[src/rtl/ro_puf_ctrl.sv]
// Ring-oscillator PUF measurement controller: selects two rings, lets them settle,
// counts synchronized rising edges over a fixed window and reports which ring is faster.
module ro_puf_ctrl #(
    parameter int WINDOW = 1024,
    parameter int SETTLE = 8,
    parameter int CNT_W  = 16
) (
    input  logic             clk,
    input  logic             rst,
    input  logic             start,
    input  logic [9:0]       challenge,
    input  logic             ro_a,
    input  logic             ro_b,
    output logic [4:0]       sel_a,
    output logic [4:0]       sel_b,
    output logic             ro_en,
    output logic             busy,
    output logic             done,
    output logic             response,
    output logic             tie,
    output logic             err,
    output logic [CNT_W-1:0] cnt_a,
    output logic [CNT_W-1:0] cnt_b
);

    localparam int TMAX = (WINDOW > SETTLE) ? WINDOW : SETTLE;
    localparam int TW   = $clog2(TMAX + 1);
    localparam logic [TW-1:0]    SETTLE_LAST = TW'(SETTLE - 1);
    localparam logic [TW-1:0]    WINDOW_LAST = TW'(WINDOW - 1);
    localparam logic [CNT_W-1:0] CNT_MAX     = {CNT_W{1'b1}};

    typedef enum logic [1:0] {
        S_IDLE   = 2'd0,
        S_SETTLE = 2'd1,
        S_COUNT  = 2'd2,
        S_CMP    = 2'd3
    } state_t;

    state_t           state_r;
    logic [TW-1:0]    timer_r;
    logic [1:0]       sync_a_r;
    logic [1:0]       sync_b_r;
    logic             prev_a_r;
    logic             prev_b_r;
    logic             rise_a_r;
    logic             rise_b_r;
    logic [CNT_W-1:0] cnt_a_nxt_s;
    logic [CNT_W-1:0] cnt_b_nxt_s;

    // Free-running 2-flop synchronizers followed by registered rising-edge detectors.
    always_ff @(posedge clk) begin
        if (rst) begin
            sync_a_r <= 2'b00;
            sync_b_r <= 2'b00;
            prev_a_r <= 1'b0;
            prev_b_r <= 1'b0;
            rise_a_r <= 1'b0;
            rise_b_r <= 1'b0;
        end else begin
            sync_a_r <= {sync_a_r[0], ro_a};
            sync_b_r <= {sync_b_r[0], ro_b};
            prev_a_r <= sync_a_r[1];
            prev_b_r <= sync_b_r[1];
            rise_a_r <= sync_a_r[1] & ~prev_a_r;
            rise_b_r <= sync_b_r[1] & ~prev_b_r;
        end
    end

    // Saturating next-count values; the final COUNT cycle compares these directly.
    always_comb begin
        cnt_a_nxt_s = cnt_a;
        cnt_b_nxt_s = cnt_b;
        if (rise_a_r && (cnt_a != CNT_MAX)) begin
            cnt_a_nxt_s = cnt_a + CNT_W'(1);
        end else begin
            cnt_a_nxt_s = cnt_a;
        end
        if (rise_b_r && (cnt_b != CNT_MAX)) begin
            cnt_b_nxt_s = cnt_b + CNT_W'(1);
        end else begin
            cnt_b_nxt_s = cnt_b;
        end
    end

    // Measurement sequencer with all host-visible outputs registered.
    always_ff @(posedge clk) begin
        if (rst) begin
            state_r  <= S_IDLE;
            timer_r  <= '0;
            sel_a    <= 5'd0;
            sel_b    <= 5'd0;
            ro_en    <= 1'b0;
            busy     <= 1'b0;
            done     <= 1'b0;
            response <= 1'b0;
            tie      <= 1'b0;
            err      <= 1'b0;
            cnt_a    <= '0;
            cnt_b    <= '0;
        end else begin
            done <= 1'b0;
            case (state_r)
                S_IDLE: begin
                    if (start) begin
                        sel_a    <= challenge[4:0];
                        sel_b    <= challenge[9:5];
                        cnt_a    <= '0;
                        cnt_b    <= '0;
                        response <= 1'b0;
                        tie      <= 1'b0;
                        timer_r  <= '0;
                        if (challenge[4:0] != challenge[9:5]) begin
                            ro_en   <= 1'b1;
                            busy    <= 1'b1;
                            err     <= 1'b0;
                            state_r <= S_SETTLE;
                        end else begin
                            // Identical rings would always tie; reject without enabling them.
                            err  <= 1'b1;
                            done <= 1'b1;
                        end
                    end
                end
                S_SETTLE: begin
                    if (timer_r == SETTLE_LAST) begin
                        timer_r <= '0;
                        state_r <= S_COUNT;
                    end else begin
                        timer_r <= timer_r + TW'(1);
                    end
                end
                S_COUNT: begin
                    cnt_a <= cnt_a_nxt_s;
                    cnt_b <= cnt_b_nxt_s;
                    if (timer_r == WINDOW_LAST) begin
                        response <= (cnt_a_nxt_s > cnt_b_nxt_s);
                        tie      <= (cnt_a_nxt_s == cnt_b_nxt_s);
                        done     <= 1'b1;
                        busy     <= 1'b0;
                        timer_r  <= '0;
                        state_r  <= S_CMP;
                    end else begin
                        timer_r <= timer_r + TW'(1);
                    end
                end
                S_CMP: begin
                    ro_en   <= 1'b0;
                    state_r <= S_IDLE;
                end
                default: begin
                    state_r <= S_IDLE;
                end
            endcase
        end
    end

endmodule
[config.mk]
export PLATFORM = ihp-sg13g2
export DESIGN_NAME = ro_puf_ctrl
export DESIGN_NICKNAME = d
export VERILOG_FILES = /design/src/rtl/ro_puf_ctrl.sv
export SDC_FILE = /design/constraint.sdc
export NUM_CORES = 1
export LEC_CHECK = 0
export BUFFER_PORTS_ARGS = -buffer_cell sg13g2_buf_2
export CAP_MARGIN = 20
export CORE_MARGIN = 20
export CORE_UTILIZATION = 45
export DETAILED_ROUTE_END_ITERATION = 6
export GPL_ROUTABILITY_DRIVEN = 0
export RECOVER_POWER = 50
export SKIP_CTS_REPAIR_TIMING = 1
export SLEW_MARGIN = 25
export SYNTH_ARGS = -nofsm -noshare
export SYNTH_HDL_FRONTEND = slang
export SYNTH_SLANG_ARGS = --single-unit
[constraint.sdc]
create_clock -name clk -period 2.35 [get_ports clk]
set_input_delay 0.5875 -clock clk [delete_from_list [all_inputs] [get_ports clk]]
set_output_delay 0.5875 -clock clk [all_outputs]
set_load 0.02 [all_outputs]
[ihp-sg13g2_excerpts/config.mk]
# From ihp-sg13g2/config.mk (excerpt)
# A value set with ?= is a default, which the design's own settings replace.
export DONT_USE_CELLS += \
sg13g2_lgcp_1 \
sg13g2_sighold \
sg13g2_slgcp_1 \
sg13g2_dfrbp_2
export IO_PLACER_V ?= Metal2
export IO_PLACER_H ?= Metal3
export CORE_MARGIN ?= 17.5
export PLACE_DENSITY ?= 0.65
export MIN_ROUTING_LAYER    ?= Metal2
export MAX_ROUTING_LAYER    ?= Metal5
[ihp-sg13g2_excerpts/tech.lef]
# From ihp-sg13g2/lef/sg13g2_tech.lef (excerpt)
LAYER Metal2
  TYPE ROUTING ;
  DIRECTION VERTICAL ;
  PITCH 0.48 ;
  WIDTH 0.20 ;
END Metal2
LAYER Metal3
  TYPE ROUTING ;
  DIRECTION HORIZONTAL ;
  PITCH 0.42 ;
  WIDTH 0.20 ;
END Metal3
LAYER Metal4
  TYPE ROUTING ;
  DIRECTION VERTICAL ;
  PITCH 0.48 ;
  WIDTH 0.20 ;
END Metal4
LAYER Metal5
  TYPE ROUTING ;
  DIRECTION HORIZONTAL ;
  PITCH 0.42 ;
  WIDTH 0.20 ;
END Metal5
# From ihp-sg13g2/lef/sg13g2_stdcell.lef (excerpt)
SITE CoreSite
  CLASS CORE ;
  SIZE 0.48 BY 3.78 ;
END CoreSite
[ihp-sg13g2_excerpts/setRC.tcl]
# From ihp-sg13g2/setRC.tcl (excerpt)
# kohm/um and pF/um, for estimates until the routed wires are extracted.
set_layer_rc -layer Metal2 -resistance 2.53519E-03 -capacitance 1.69121E-04
set_layer_rc -layer Metal3 -resistance 1.54329E-03 -capacitance 1.82832E-04
set_layer_rc -layer Metal4 -resistance 6.31424E-04 -capacitance 1.66454E-04
set_layer_rc -layer Metal5 -resistance 6.84051E-04 -capacitance 8.57431E-05
set_wire_rc -signal -resistance 2.07259E-03 -capacitance 1.73072E-04
set_wire_rc -clock -resistance 2.48603E-03 -capacitance 1.44812E-04
[ihp-sg13g2_excerpts/cells.lib]
/* An excerpt, not the whole library; the values are those that the flow read. Cells: for some kinds
   of gate, the type with the most instances after synthesis of run 1. It also covers part of the
   worst setup path after synthesis of run 1. Some of that path's arcs have their delay table, in
   full. Everything else is left out. */
/* ihp-sg13g2/lib/sg13g2_stdcell_typ_1p20V_25C.lib */
library (sg13g2_stdcell_typ_1p20V_25C) {
  delay_model : table_lookup;
  capacitive_load_unit (1,pf);
  leakage_power_unit : "1pW";
  time_unit : "1ns";
  voltage_unit : "1V";
  nom_temperature : 25;
  nom_voltage : 1.2;
  operating_conditions (sg13g2_stdcell_typ_1p20V_25C) {
    process : 1;
    temperature : 25;
    voltage : 1.2;
  }
  lu_table_template (TIMING_DELAY_7x7ds1) {
    variable_1 : input_net_transition;
    variable_2 : total_output_net_capacitance;
  }
  cell (sg13g2_a21oi_1) {
    area : 9.072;
    cell_leakage_power : 114.477;
    pin (Y) {
      direction : "output";
      function : "!((A1*A2)+B1)";
    }
    pin (A1) {
      direction : "input";
      capacitance : 0.00301392;
    }
    pin (A2) {
      direction : "input";
      capacitance : 0.00304949;
    }
    pin (B1) {
      direction : "input";
      capacitance : 0.00287829;
    }
  }
  cell (sg13g2_and4_1) {
    area : 14.5152;
    pin (X) {
      direction : "output";
      function : "(A*B*C*D)";
      timing () {
        related_pin : "D";
        timing_sense : positive_unate;
        timing_type : combinational;
        cell_rise (TIMING_DELAY_7x7ds1) {
          index_1 ("0.0186, 0.0966, 0.174, 0.3294, 0.6408, 1.263, 2.5074");
          index_2 ("0.001, 0.0234, 0.039, 0.0648, 0.108, 0.18, 0.3");
          values ( \
            "0.139669, 0.222515, 0.268042, 0.340424, 0.460277, 0.659686, 0.992166", \
            "0.167619, 0.250848, 0.296248, 0.368772, 0.488779, 0.688332, 1.02136", \
            "0.188147, 0.272422, 0.317811, 0.390374, 0.51056, 0.710065, 1.04319", \
            "0.219707, 0.306693, 0.352879, 0.425586, 0.545731, 0.74549, 1.07782", \
            "0.266848, 0.358678, 0.406037, 0.478739, 0.599117, 0.799065, 1.13135", \
            "0.328531, 0.433812, 0.482444, 0.556144, 0.67682, 0.876498, 1.209", \
            "0.406744, 0.535035, 0.590055, 0.667628, 0.790693, 0.991839, 1.32368" \
          );
        }
      }
    }
    pin (A) {
      direction : "input";
      capacitance : 0.00236977;
    }
    pin (B) {
      direction : "input";
      capacitance : 0.00249579;
    }
    pin (C) {
      direction : "input";
      capacitance : 0.00249119;
    }
    pin (D) {
      direction : "input";
      capacitance : 0.00249915;
    }
  }
  cell (sg13g2_dfrbpq_1) {
    area : 48.9888;
    cell_leakage_power : 510.516;
    pin (Q) {
      direction : "output";
      function : "IQ";
    }
    pin (CLK) {
      direction : "input";
      capacitance : 0.00276968;
    }
    pin (D) {
      direction : "input";
      capacitance : 0.00141962;
    }
    pin (RESET_B) {
      direction : "input";
      capacitance : 0.00508666;
    }
    ff (IQ,IQN) {
      clear : "RESET_B'";
      clocked_on : "CLK";
      next_state : "D";
    }
  }
  cell (sg13g2_nand2_1) {
    area : 7.2576;
    cell_leakage_power : 81.2456;
    pin (Y) {
      direction : "output";
      function : "!(A*B)";
    }
    pin (A) {
      direction : "input";
      capacitance : 0.00288593;
    }
    pin (B) {
      direction : "input";
      capacitance : 0.00297812;
    }
  }
  cell (sg13g2_nor2_1) {
    area : 7.2576;
    cell_leakage_power : 82.9235;
    pin (Y) {
      direction : "output";
      function : "!(A+B)";
    }
    pin (A) {
      direction : "input";
      capacitance : 0.00304068;
    }
    pin (B) {
      direction : "input";
      capacitance : 0.00291906;
    }
  }
  cell (sg13g2_nor4_2) {
    area : 21.7728;
    pin (Y) {
      direction : "output";
      function : "!(A+B+C+D)";
      timing () {
        related_pin : "B";
        timing_sense : negative_unate;
        timing_type : combinational;
        cell_rise (TIMING_DELAY_7x7ds1) {
          index_1 ("0.0186, 0.0966, 0.174, 0.3294, 0.6408, 1.263, 2.5074");
          index_2 ("0.001, 0.0468, 0.078, 0.1296, 0.216, 0.36, 0.6");
          values ( \
            "0.106402, 0.381209, 0.565723, 0.870422, 1.38039, 2.23012, 3.64633", \
            "0.131772, 0.407908, 0.592791, 0.898184, 1.40872, 2.25888, 3.6756", \
            "0.148284, 0.429142, 0.614416, 0.91995, 1.43094, 2.28123, 3.69725", \
            "0.171035, 0.469407, 0.655678, 0.961455, 1.47611, 2.32276, 3.73989", \
            "0.198486, 0.541047, 0.735455, 1.04524, 1.55715, 2.40812, 3.82583", \
            "0.229612, 0.652975, 0.869757, 1.19948, 1.724, 2.5772, 3.99471", \
            "0.283305, 0.82364, 1.08197, 1.45514, 2.02385, 2.90841, 4.33699" \
          );
        }
      }
    }
    pin (A) {
      direction : "input";
      capacitance : 0.00575888;
    }
    pin (B) {
      direction : "input";
      capacitance : 0.00571716;
    }
    pin (C) {
      direction : "input";
      capacitance : 0.00567206;
    }
    pin (D) {
      direction : "input";
      capacitance : 0.00553397;
    }
  }
  cell (sg13g2_o21ai_1) {
    area : 9.072;
    cell_leakage_power : 126.64;
    pin (Y) {
      direction : "output";
      function : "!((A1+A2)*B1)";
    }
    pin (A1) {
      direction : "input";
      capacitance : 0.00337155;
    }
    pin (A2) {
      direction : "input";
      capacitance : 0.0033406;
    }
    pin (B1) {
      direction : "input";
      capacitance : 0.00320963;
    }
  }
}
Use of the excerpt's cells after synthesis of run 1
{ "synth_cells_by_type": {"columns": ["cell_type", "n", "total_area_um2"], "rows": [
  ["nor2_1", 89, 645.9],
  ["a21oi_1", 80, 725.8],
  ["dfrbpq_1", 69, 3380.2],
  ["o21ai_1", 56, 508.0],
  ["nand2_1", 56, 406.4],
  ["and4_1", 8, 116.1],
  ["nor4_2", 4, 87.1],
  ["other types (33)", 333, 3633.3],
  ["all cells", 695, 9502.9]
]} }

Slew, load and delay along the worst setup path after synthesis of run 1
OpenSTA, ideal clock, no wires.
{ "synth_path_start": {"path_kind": "flip-flop to flip-flop", "launch_clock_arrival_ns": 0.0000} }
{ "synth_arcs": {"columns": ["cell_type", "arc", "edge_in_out", "input_transition_ns", "load_cap_pF", "cell_delay_ns"], "rows": [
  ["dfrbpq_1", "CLK -> Q", "rise -> rise", 0.0000, 0.0227, 0.2103],
  ["buf_2", "A -> X", "rise -> rise", 0.1003, 0.0206, 0.1252],
  ["and4_1", "D -> X", "rise -> rise", 0.0556, 0.0039, 0.1635],
  ["buf_4", "A -> X", "rise -> rise", 0.0433, 0.0218, 0.1012],
  ["and3_1", "B -> X", "rise -> rise", 0.0398, 0.0039, 0.1171],
  ["buf_4", "A -> X", "rise -> rise", 0.0357, 0.0144, 0.0910],
  ["and4_2", "D -> X", "rise -> rise", 0.0326, 0.0027, 0.1767],
  ["buf_2", "A -> X", "rise -> rise", 0.0415, 0.0304, 0.1123],
  ["nand2_1", "B -> Y", "rise -> fall", 0.0726, 0.0051, 0.0706],
  ["xnor2_1", "B -> Y", "fall -> rise", 0.0464, 0.0089, 0.1054],
  ["nor2_1", "B -> Y", "rise -> fall", 0.1064, 0.0024, 0.0496],
  ["or4_1", "C -> X", "fall -> fall", 0.0426, 0.0057, 0.1925],
  ["nor4_2", "B -> Y", "fall -> rise", 0.0508, 0.0089, 0.1642],
  ["nand2_2", "B -> Y", "rise -> fall", 0.1401, 0.0060, 0.0783],
  ["a21oi_2", "A2 -> Y", "fall -> rise", 0.0438, 0.0014, 0.0611]
]} }
{ "synth_path_end": {"arrival_ns": 1.8190, "required_time_ns": 2.2255, "setup_slack_ns": 0.4065} }

==> flow_metrics.py, run 1 <==
metrics = {
    "drt": {
        "avgRoutedWirePerCell_um": 24.12,
        "wl_um": 20210,
        "drcViolationCount": 0,
        "vias": 5203,
        "firstDrtPassIters": 4,
        "vias_per_cell": 6.209,
        "drt-initial-drc-count": 273,
        "ant_nets": 0,
    },
    "grt": {
        "grt_pass1_vias": 5069,
        "antenna_found_initial": 0,
        "grt_first_pass_wirelength_um": 32170,
        "grt_start_max_net_pins": 17,
        "grt_usage_pct": 8.221,
        "grt_overflow": 0,
    },
    "floorplanning": {
        "chipWidth_um": 185.3,
        "placementRows": 37,
        "start_util_pct": 46.88,
        "fp.dieH_um": 185.3,
        "fp.coreArea_mm2": 0.02027,
        "die_area_mm2": 0.03435,
        "tap_cells": 0,
        "num_io_pins": 63,
    },
    "synthesis": {
        "synth_seq_cells": 69,
        "syn-instance-count": 695,
        "syn_area_per_cell_um2": 13.67,
        "yosysWarnings": 1,
        "synthFlopType": "dfrbpq_1",
        "mappedNetlistArea_mm2": 0.009504,
        "ys_types": 40,
        "ys_seq_area_share_pct": 35.57,
    },
    "clocking": {
        "clockRootBuffer": "buf_8",
        "clock_latency_ns": 0.30,
        "cts_tree": "built",
        "clockBufferDepth": 2,
        "path_clk_slew_ns": 0.03,
        "clkSinkCount": 69,
        "h-tree-depth": 4,
        "cts_made_buffers": 17,
    },
    "cells_and_area": {
        "layout.nets": 844,
        "multi_input_area_mm2": 0.005062,
        "final_common_cell": "buf_1",
        "final_cell_mix": "buf_1, nor2_1, a21oi_1, dfrbpq_1, tiehi",
        "fill_cells": 1202,
        "seqCellArea_mm2": 0.003380,
        "diodes": 0,
        "area_growth_syn_to_layout_pct": 13.84,
        "layoutNonFillerInstCount": 838,
        "drive_above_1_share_pct": 6.444,
    },
    "pwr": {
        "p_sw_w": 0.0005414,
        "p_comb_share_pct": 4.0,
        "powerDensity_mw_per_mm2": 298.5,
        "clkPwrFrac_pct": 45.8,
        "pwr-share-seq_pct": 50.2,
        "power.leakage_nw": 635.6,
        "p_int_w": 0.002687,
        "switching_share_pct": 16.77,
        "vdd_drop_max_mv": 7.317,
    },
    "setup_path": {
        "crit_arrival_ns": 2.33,
        "cp_num_buf_inv": 0,
        "slowest_delay_ns": 0.28,
        "startpoint_type": "flop",
        "critical_path_class": "reg2reg",
        "rrSetupSlack_ns": 0.20,
        "cp_cell_sequence": "and4_1, nand4_1, a21oi_2, xnor2_1, nand3b_1, a21o_1, a21o_1, nor4_2, nand2_2, a21oi_2",
        "cp_slowest_cell": "nand4_1",
        "critical-path-top-delay-family": "simple AND/OR/NAND/NOR gates",
        "endpoint_kind": "flop",
        "cp_max_fo": 8,
        "crit_required_ns": 2.53,
    },
    "sta": {
        "worstMarginPinSlew_ns": 0.3802,
        "period_share_pct": 91.46,
        "hold_viol_final": 0,
        "timing.final.crit_period_ns": 2.149,
        "max_freq_mhz": 465.3,
        "relSlewSlack_pct": 84.84,
        "setup_viol": 0,
        "rsz0062_at_grt": "false",
        "drv_fanout": 1,
        "drv_slew": 0,
        "tns_ns": 0,
        "finalClockSkew_ns": 0.004023,
    },
    "placed_design": {
        "io_buffer_count": 62,
        "dp_hpwl_um": 15810,
        "place_inst": 810,
    },
    "outcome": {
        "outcome": "finished with violations",
        "violations": "max-fanout violations",
    },
    "worst_hold_path": {
        "hp-class": "reg2reg",
    },
    "flow_run": {
        "cap_violations": 0,
    },
}
## state kept, by name, indices dropped and copies added, names as in the netlist, 2 cells and up
register  count
cnt_a        16
cnt_b        16
timer_r      11
sel_a         5
sel_b         5
state_r       2
sync_a_r      2
sync_b_r      2
## cells in the mapped netlist, types with 5 or more instances
| library cell | number | share of area [%] |
|---|---|---|
| a21oi_1 | 80 | 7.6 |
| buf_1 | 38 | 2.9 |
| buf_8 | 12 | 3.0 |
| xor2_1 | 7 | 1.1 |
| a22oi_1 | 25 | 2.9 |
| nand4_1 | 20 | 2.3 |
| and4_1 | 8 | 1.2 |
| inv_1 | 27 | 1.5 |
| nand2_1 | 56 | 4.3 |
| nor4_1 | 10 | 1.1 |
| and3_1 | 5 | 0.67 |
| nor2_1 | 89 | 6.8 |
| and2_1 | 18 | 1.7 |
| xnor2_1 | 19 | 2.9 |
| o21ai_1 | 56 | 5.3 |
| a221oi_1 | 7 | 1.1 |
| buf_4 | 9 | 1.4 |
| nand3b_1 | 5 | 0.67 |
| mux2_1 | 7 | 1.3 |
| or2_1 | 7 | 0.67 |
| dfrbpq_1 | 69 | 36 |
| a21o_1 | 6 | 0.80 |
| nand3_1 | 26 | 2.5 |
| buf_2 | 12 | 1.1 |
| nor2b_1 | 20 | 1.9 |
| nor3_1 | 28 | 2.7 |
## routing by layer
| metal | vias up | track usage, % | part of all wire (%) | wire (um) |
|---|---|---|---|---|
| Metal2 | 2384 | 21.60 | 53 | 10660 |
| Metal4 | 3 | 0 | 3.3 | 657 |
| Metal5 | - | 0 | 0.040 | 8 |
| Metal3 | 140 | 12.36 | 44 | 8887 |
| Metal1 | 2676 | - | - | - |
## per-stage QoR
stage | area, um2 | power, W | setup slack (ns) | util (%) | hold WS [ns]
final | 10820 | 0.003229 | 0.2006 | 53.36 | 0.2264
after global routing | 10820 | 0.003333 | 0.04654 | 53.36 | 0.2354
after CTS | 10890 | 0.003258 | 0.2168 | 53.73 | 0.2271
after detailed placement | 10080 | 0.001767 | 0.2295 | 49.74 | 0.2189
after global placement | 10080 | 0.001765 | 0.2525 | 49.74 | 0.2195
after floorplan | 9997 | 0.001723 | 0.4065 | - | 0.2144
## worst reg2reg max path: cells and delay by family, from the launching register on
kind	cells	stage delay, ns
AO/OA/AOI/OAI	4	0.53
XOR/XNOR	1	0.21
flip-flops	1	0.27
AND/OR/NAND/NOR	5	1.00
## power by group through the flow
stage	sequential, W	clock, W	combinational [W]
global placement	0.00164	0	0.000129
global route	0.00162	0.00156	0.000146
CTS	0.00162	0.00150	0.000130
floorplan	0.00164	0	0.0000806
detailed placement	0.00164	0	0.000130
finish	0.00162	0.00148	0.000128
## path summary, 6_finish.rpt
check                  end  cells after the start     start
hold reg to reg   rise_a_r                      1  prev_a_r
setup reg to reg       tie                     10  cnt_a[9]
setup / recovery       tie                     10  cnt_a[9]
hold / removal    rise_a_r                      1  prev_a_r
## layout make-up
cell class	count	share of cell area, %
multi-input cells	524	46.79
flip-flops and latches	69	31.24
repair buffers	121	8.502
clock buffers	17	6.926
tie cells	69	4.629
inverters	27	1.358
clock inverters	11	0.5534
## cell families after synthesis
family          count (synthesis)  share of synthesized area (%)
compound gates                176                          18.01
xor+xnor                       26                          3.971
buf+inv                       101                          11.05
flops                          69                          35.57
mux                             7                          1.337
other cells                     1                        0.07637
simple gates                  315                          29.98
No activity file was read; power rests on OpenSTA's default activity.
==> run 2: changes to the inputs <==
CELL_PAD_IN_SITES_DETAIL_PLACEMENT = 1   (was not set)
CELL_PAD_IN_SITES_GLOBAL_PLACEMENT = 1   (was not set)
PLACE_DENSITY_LB_ADDON = 0.1   (was not set)
REMOVE_ABC_BUFFERS = 1   (was not set)
==> flow_metrics.py, run 2 (synthesis gave the netlist of run 1 again) <==
metrics = {
    "outcome": {
        "outcome": "finished with violations",
        "violations": "max-fanout violations",
    },
    "drt": {
        "ant_nets": 0,
        "metal2_length_um": 12150,
        "firstDrtPassIters": 4,
        "vias": 5313,
        "dr_wl_metal3_um": 9444,
        "wl_metal4_um": 1077,
        "vias_per_cell": 6.288,
        "drt-initial-drc-count": 241,
        "wl_um": 22680,
        "avgRoutedWirePerCell_um": 26.83,
        "drcViolationCount": 0,
    },
    "grt": {
        "antenna_found_initial": 0,
        "grt_usage_pct": 9.101,
        "grt_overflow": 0,
        "grt_start_max_net_pins": 17,
        "grt_first_pass_wirelength_um": 36140,
        "grt_pass1_vias": 5402,
    },
    "setup_path": {
        "crit_required_ns": 2.52,
        "startpoint_type": "flop",
        "r2r_start": "cnt_a[2]",
        "slowest_delay_ns": 0.30,
        "reg2reg_depth": 10,
        "cp_common_cell": "o21ai_1",
        "reg2reg_to": "tie",
        "endpoint_kind": "flop",
        "cp_cell_sequence": "and4_1, and4_1, nand3_1, o21ai_1, o21ai_1, o21ai_1, nand3_1, nor4_2, nand2_2, a21oi_2",
        "critical_path_class": "reg2reg",
        "crit_arrival_ns": 2.34,
        "cp_max_fo": 8,
        "rrSetupSlack_ns": 0.18,
        "cp_slowest_cell": "and4_1",
    },
    "placed_design": {
        "place_inst": 811,
        "io_buffer_count": 62,
        "pre_cts_slack_ns": 0.1815,
        "dp_hpwl_um": 17930,
        "place_area_mm2": 0.01009,
    },
    "floorplanning": {
        "fp.coreArea_mm2": 0.02027,
        "chipWidth_um": 185.3,
        "die_area_mm2": 0.03435,
        "fp.dieH_um": 185.3,
        "tap_cells": 0,
        "start_util_pct": 46.88,
        "placementRows": 37,
        "num_io_pins": 63,
    },
    "sta": {
        "relSlewSlack_pct": 85.29,
        "rsz0062_at_grt": "false",
        "tns_ns": 0,
        "period_share_pct": 92.46,
        "drv_fanout": 1,
        "timing.final.crit_period_ns": 2.173,
        "max_freq_mhz": 460.2,
        "layout_setup_ws_ns": 0.1771,
        "worstMarginPinSlew_ns": 0.3688,
        "drv_slew": 0,
        "setup_viol": 0,
        "finalClockSkew_ns": 0.008107,
        "hold_viol_final": 0,
    },
    "cells_and_area": {
        "drive_above_1_share_pct": 6.864,
        "fill_cells": 1501,
        "diodes": 0,
        "top_regs": "cnt_a (16), cnt_b (16), timer_r (11)",
        "area_growth_syn_to_layout_pct": 14.57,
        "fin_area_mm2": 0.01089,
        "layout.nets": 851,
        "final_cell_mix": "buf_1, nor2_1, a21oi_1, dfrbpq_1, tiehi",
        "seqCellArea_mm2": 0.003380,
        "layoutNonFillerInstCount": 845,
        "final_common_cell": "buf_1",
        "multi_input_area_mm2": 0.005062,
    },
    "flow_run": {
        "cap_violations": 0,
    },
    "clocking": {
        "cts_made_buffers": 17,
        "cts_tree": "built",
        "path_clk_slew_ns": 0.03,
        "clkSinkCount": 69,
        "clock_latency_ns": 0.30,
        "clockRootBuffer": "buf_8",
        "h-tree-depth": 4,
        "clockBufferDepth": 2,
    },
    "pwr": {
        "report.power.total_w": 0.003226,
        "power.leakage_nw": 546.6,
        "powerDensity_mw_per_mm2": 296.3,
        "p_sw_w": 0.0005385,
        "p_int_w": 0.002687,
        "pwr-share-seq_pct": 50.3,
        "switching_share_pct": 16.69,
        "vdd_drop_max_mv": 5.152,
        "p_comb_share_pct": 4.1,
        "clkPwrFrac_pct": 45.6,
    },
    "worst_hold_path": {
        "hp-class": "reg2reg",
        "hold_start": "prev_a_r",
        "hold_path_end": "rise_a_r",
        "holdPathStages": 1,
    },
}
run 2: changes by cell type in the layout (fill, tap and decap cells not counted), sizes merged:
cell  change
buf       +7
run 2: routing by layer:
metal	vias to the layer above	global-route usage [%]	part of all wire, %
Metal1	2678	-	-
Metal2	2449	23.80	54
Metal3	184	13.49	42
Metal4	2	0.3566	4.7
Metal5	-	0	0.0044
run 2: worst max-delay path, delay by kind of cell, from the launching register on:
kind	cells	cell delay, ns
flip-flops	1	0.27
AND/OR/NAND/NOR	6	1.29
AO/OA/AOI/OAI	4	0.49
run 2: worst max-delay path by stage:
stage                          from  slack (ns)  cells after the start  end
final                      cnt_a[2]        0.18                     10  tie
after global placement     cnt_a[9]        0.28                     10  tie
after floorplan           cnt_a[10]        0.26                      9  tie
after global routing       cnt_b[5]       0.001                     11  tie
after CTS                  cnt_a[9]        0.15                     10  tie
after detailed placement   cnt_a[9]        0.18                     10  tie
run 2: layout make-up:
class | instances | share of cell area (%)
Inverter | 27 | 1.350
Clock inverter | 11 | 0.5499
Multi-Input combinational cell | 524 | 46.49
Sequential cell | 69 | 31.04
Timing Repair Buffer | 128 | 9.082
Tie cell | 69 | 4.599
Clock buffer | 17 | 6.882
run 2: metrics by stage:
step,utilization (%),hold WS [ns]
after global routing,53.71,0.2485
after CTS,53.77,0.2333
after floorplan,-,0.2144
final,53.71,0.2267
after detailed placement,49.78,0.2228
after global placement,49.78,0.2188
run 2: power groups by stage:
| stage | Sequential, W | Combinational, W | Clock (W) |
|---|---|---|---|
| 2_1_floorplan | 0.00165 | 0.0000614 | 0 |
| 5_1_grt | 0.00162 | 0.000150 | 0.00155 |
| 3_3_place_gp | 0.00164 | 0.000128 | 0 |
| 6_report | 0.00162 | 0.000132 | 0.00147 |
| 4_1_cts | 0.00162 | 0.000134 | 0.00149 |
| 3_5_place_dp | 0.00164 | 0.000133 | 0 |
==> run 3: changes to the inputs <==
CELL_PAD_IN_SITES_DETAIL_PLACEMENT = not set   (was 1)
CELL_PAD_IN_SITES_GLOBAL_PLACEMENT = not set   (was 1)
PLACE_DENSITY_LB_ADDON = not set   (was 0.1)
==> flow_metrics.py, run 3 (synthesis gave the netlist of run 1 again) <==
metrics = {
    "outcome": {
        "outcome": "finished with violations",
        "violations": "max-fanout violations",
    },
    "placed_design": {
        "io_buffer_count": 62,
        "place_area_mm2": 0.01007,
        "place_inst": 808,
        "dp_hpwl_um": 15840,
    },
    "setup_path": {
        "crit_arrival_ns": 2.30,
        "critical_path_class": "reg2reg",
        "cp_max_fo": 8,
        "crit_required_ns": 2.53,
        "cp_slowest_cell": "xor2_1",
        "slowest_delay_ns": 0.31,
        "cp_cell_sequence": "nand4_1, buf_1, nor4_2, xor2_1, and4_2, a221oi_1, a21o_1, nor4_2, nand2_2, a21oi_2",
        "cp_common_cell": "nor4_2",
        "startpoint_type": "flop",
        "endpoint_kind": "flop",
    },
    "clocking": {
        "h-tree-depth": 4,
        "clkSinkCount": 69,
        "clock_latency_ns": 0.31,
        "path_clk_slew_ns": 0.03,
        "cts_made_buffers": 17,
        "clockRootBuffer": "buf_8",
        "clockBufferDepth": 2,
        "cts_tree": "built",
    },
    "grt": {
        "grt_overflow": 0,
        "grt_use_metal4_pct": 0.1321,
        "grt_start_max_net_pins": 17,
        "use_metal2_pct": 19.97,
        "grt_pass1_vias": 5124,
        "grt_usage_pct": 8.022,
        "grt_first_pass_wirelength_um": 31860,
        "antenna_found_initial": 0,
        "metal3_usage_pct": 12.81,
        "grt_busiest_layer": "Metal2",
    },
    "drt": {
        "firstDrtPassIters": 4,
        "wl_um": 20060,
        "drt-initial-drc-count": 387,
        "vias_per_cell": 6.120,
        "avgRoutedWirePerCell_um": 23.88,
        "drcViolationCount": 0,
        "ant_nets": 0,
        "vias": 5141,
    },
    "floorplanning": {
        "fp.coreArea_mm2": 0.02027,
        "start_util_pct": 46.88,
        "placementRows": 37,
        "chipWidth_um": 185.3,
        "num_io_pins": 63,
        "fp.dieH_um": 185.3,
        "die_area_mm2": 0.03435,
        "tap_cells": 0,
    },
    "cells_and_area": {
        "fill_cells": 1232,
        "layout.nets": 846,
        "drive_above_1_share_pct": 7.143,
        "layoutNonFillerInstCount": 840,
        "fin_area_mm2": 0.01084,
        "final_cell_mix": "buf_1, nor2_1, a21oi_1, dfrbpq_1, tiehi",
        "seqCellArea_mm2": 0.003380,
        "final_common_cell": "buf_1",
        "multi_input_area_mm2": 0.005062,
        "top_regs": "cnt_a (16), cnt_b (16), timer_r (11)",
        "area_growth_syn_to_layout_pct": 14.11,
        "diodes": 0,
    },
    "sta": {
        "drv_fanout": 1,
        "setup_viol": 0,
        "timing.final.crit_period_ns": 2.127,
        "rsz0062_at_grt": "false",
        "worstMarginPinSlew_ns": 0.3746,
        "drv_slew": 0,
        "tns_ns": 0,
        "relSlewSlack_pct": 85.06,
        "period_share_pct": 90.51,
        "max_freq_mhz": 470.1,
        "hold_viol_final": 0,
        "finalClockSkew_ns": 0.02013,
    },
    "flow_run": {
        "cap_violations": 0,
    },
    "pwr": {
        "report.power.total_w": 0.003219,
        "powerDensity_mw_per_mm2": 296.8,
        "vdd_drop_max_mv": 8.882,
        "power.leakage_nw": 627.2,
    },
    "worst_hold_path": {
        "hp-class": "reg2reg",
    },
}
[run 3: layout make-up]
class	count	share of cell area [%]
Multi-Input combinational cell	524	46.68
Clock inverter	11	0.5521
Clock buffer	17	6.910
Inverter	27	1.355
Sequential cell	69	31.17
Timing Repair Buffer	123	8.717
Tie cell	69	4.618
[run 3: worst max-delay path: cells and delay by family (launching register included)]
family	cells	cell delay, ns
flops	1	0.26
simple gates	5	0.95
xor+xnor	1	0.31
buf+inv	1	0.18
compound gates	3	0.29
[run 3: per-layer routing]
| metal | vias up | wire length [um] | share of wire (%) |
|---|---|---|---|
| Metal3 | 143 | 9210 | 46 |
| Metal5 | - | 0 | 0 |
| Metal1 | 2671 | - | - |
| Metal4 | 0 | 717 | 3.6 |
| Metal2 | 2327 | 10130 | 51 |
[run 3: final timing paths]
check	from	end	depth (start not counted)	slack, ns
setup / recovery	rise_b_r	tie	10	0.22
hold / removal	prev_b_r	rise_b_r	1	0.22
setup reg to reg	rise_b_r	tie	10	0.22
hold reg to reg	prev_b_r	rise_b_r	1	0.22
[run 3: metrics by stage]
| step | utilization [%] | setup WS (ns) | hold WS (ns) |
|---|---|---|---|
| 2_1_floorplan | - | 0.2599 | 0.2144 |
| 3_3_place_gp | 49.67 | 0.2627 | 0.2186 |
| 3_5_place_dp | 49.67 | 0.1693 | 0.2190 |
| 4_1_cts | 53.66 | 0.1747 | 0.2267 |
| 5_1_grt | 53.49 | 0.01227 | 0.2367 |
| 6_report | 53.49 | 0.2229 | 0.2223 |
[run 3: power by group]
part,internal [W],switching (W),total (W)
Sequential,0.00162,0.00000915,0.00162
Clock,0.00103,0.000436,0.00147
Combinational,0.0000391,0.0000865,0.000126
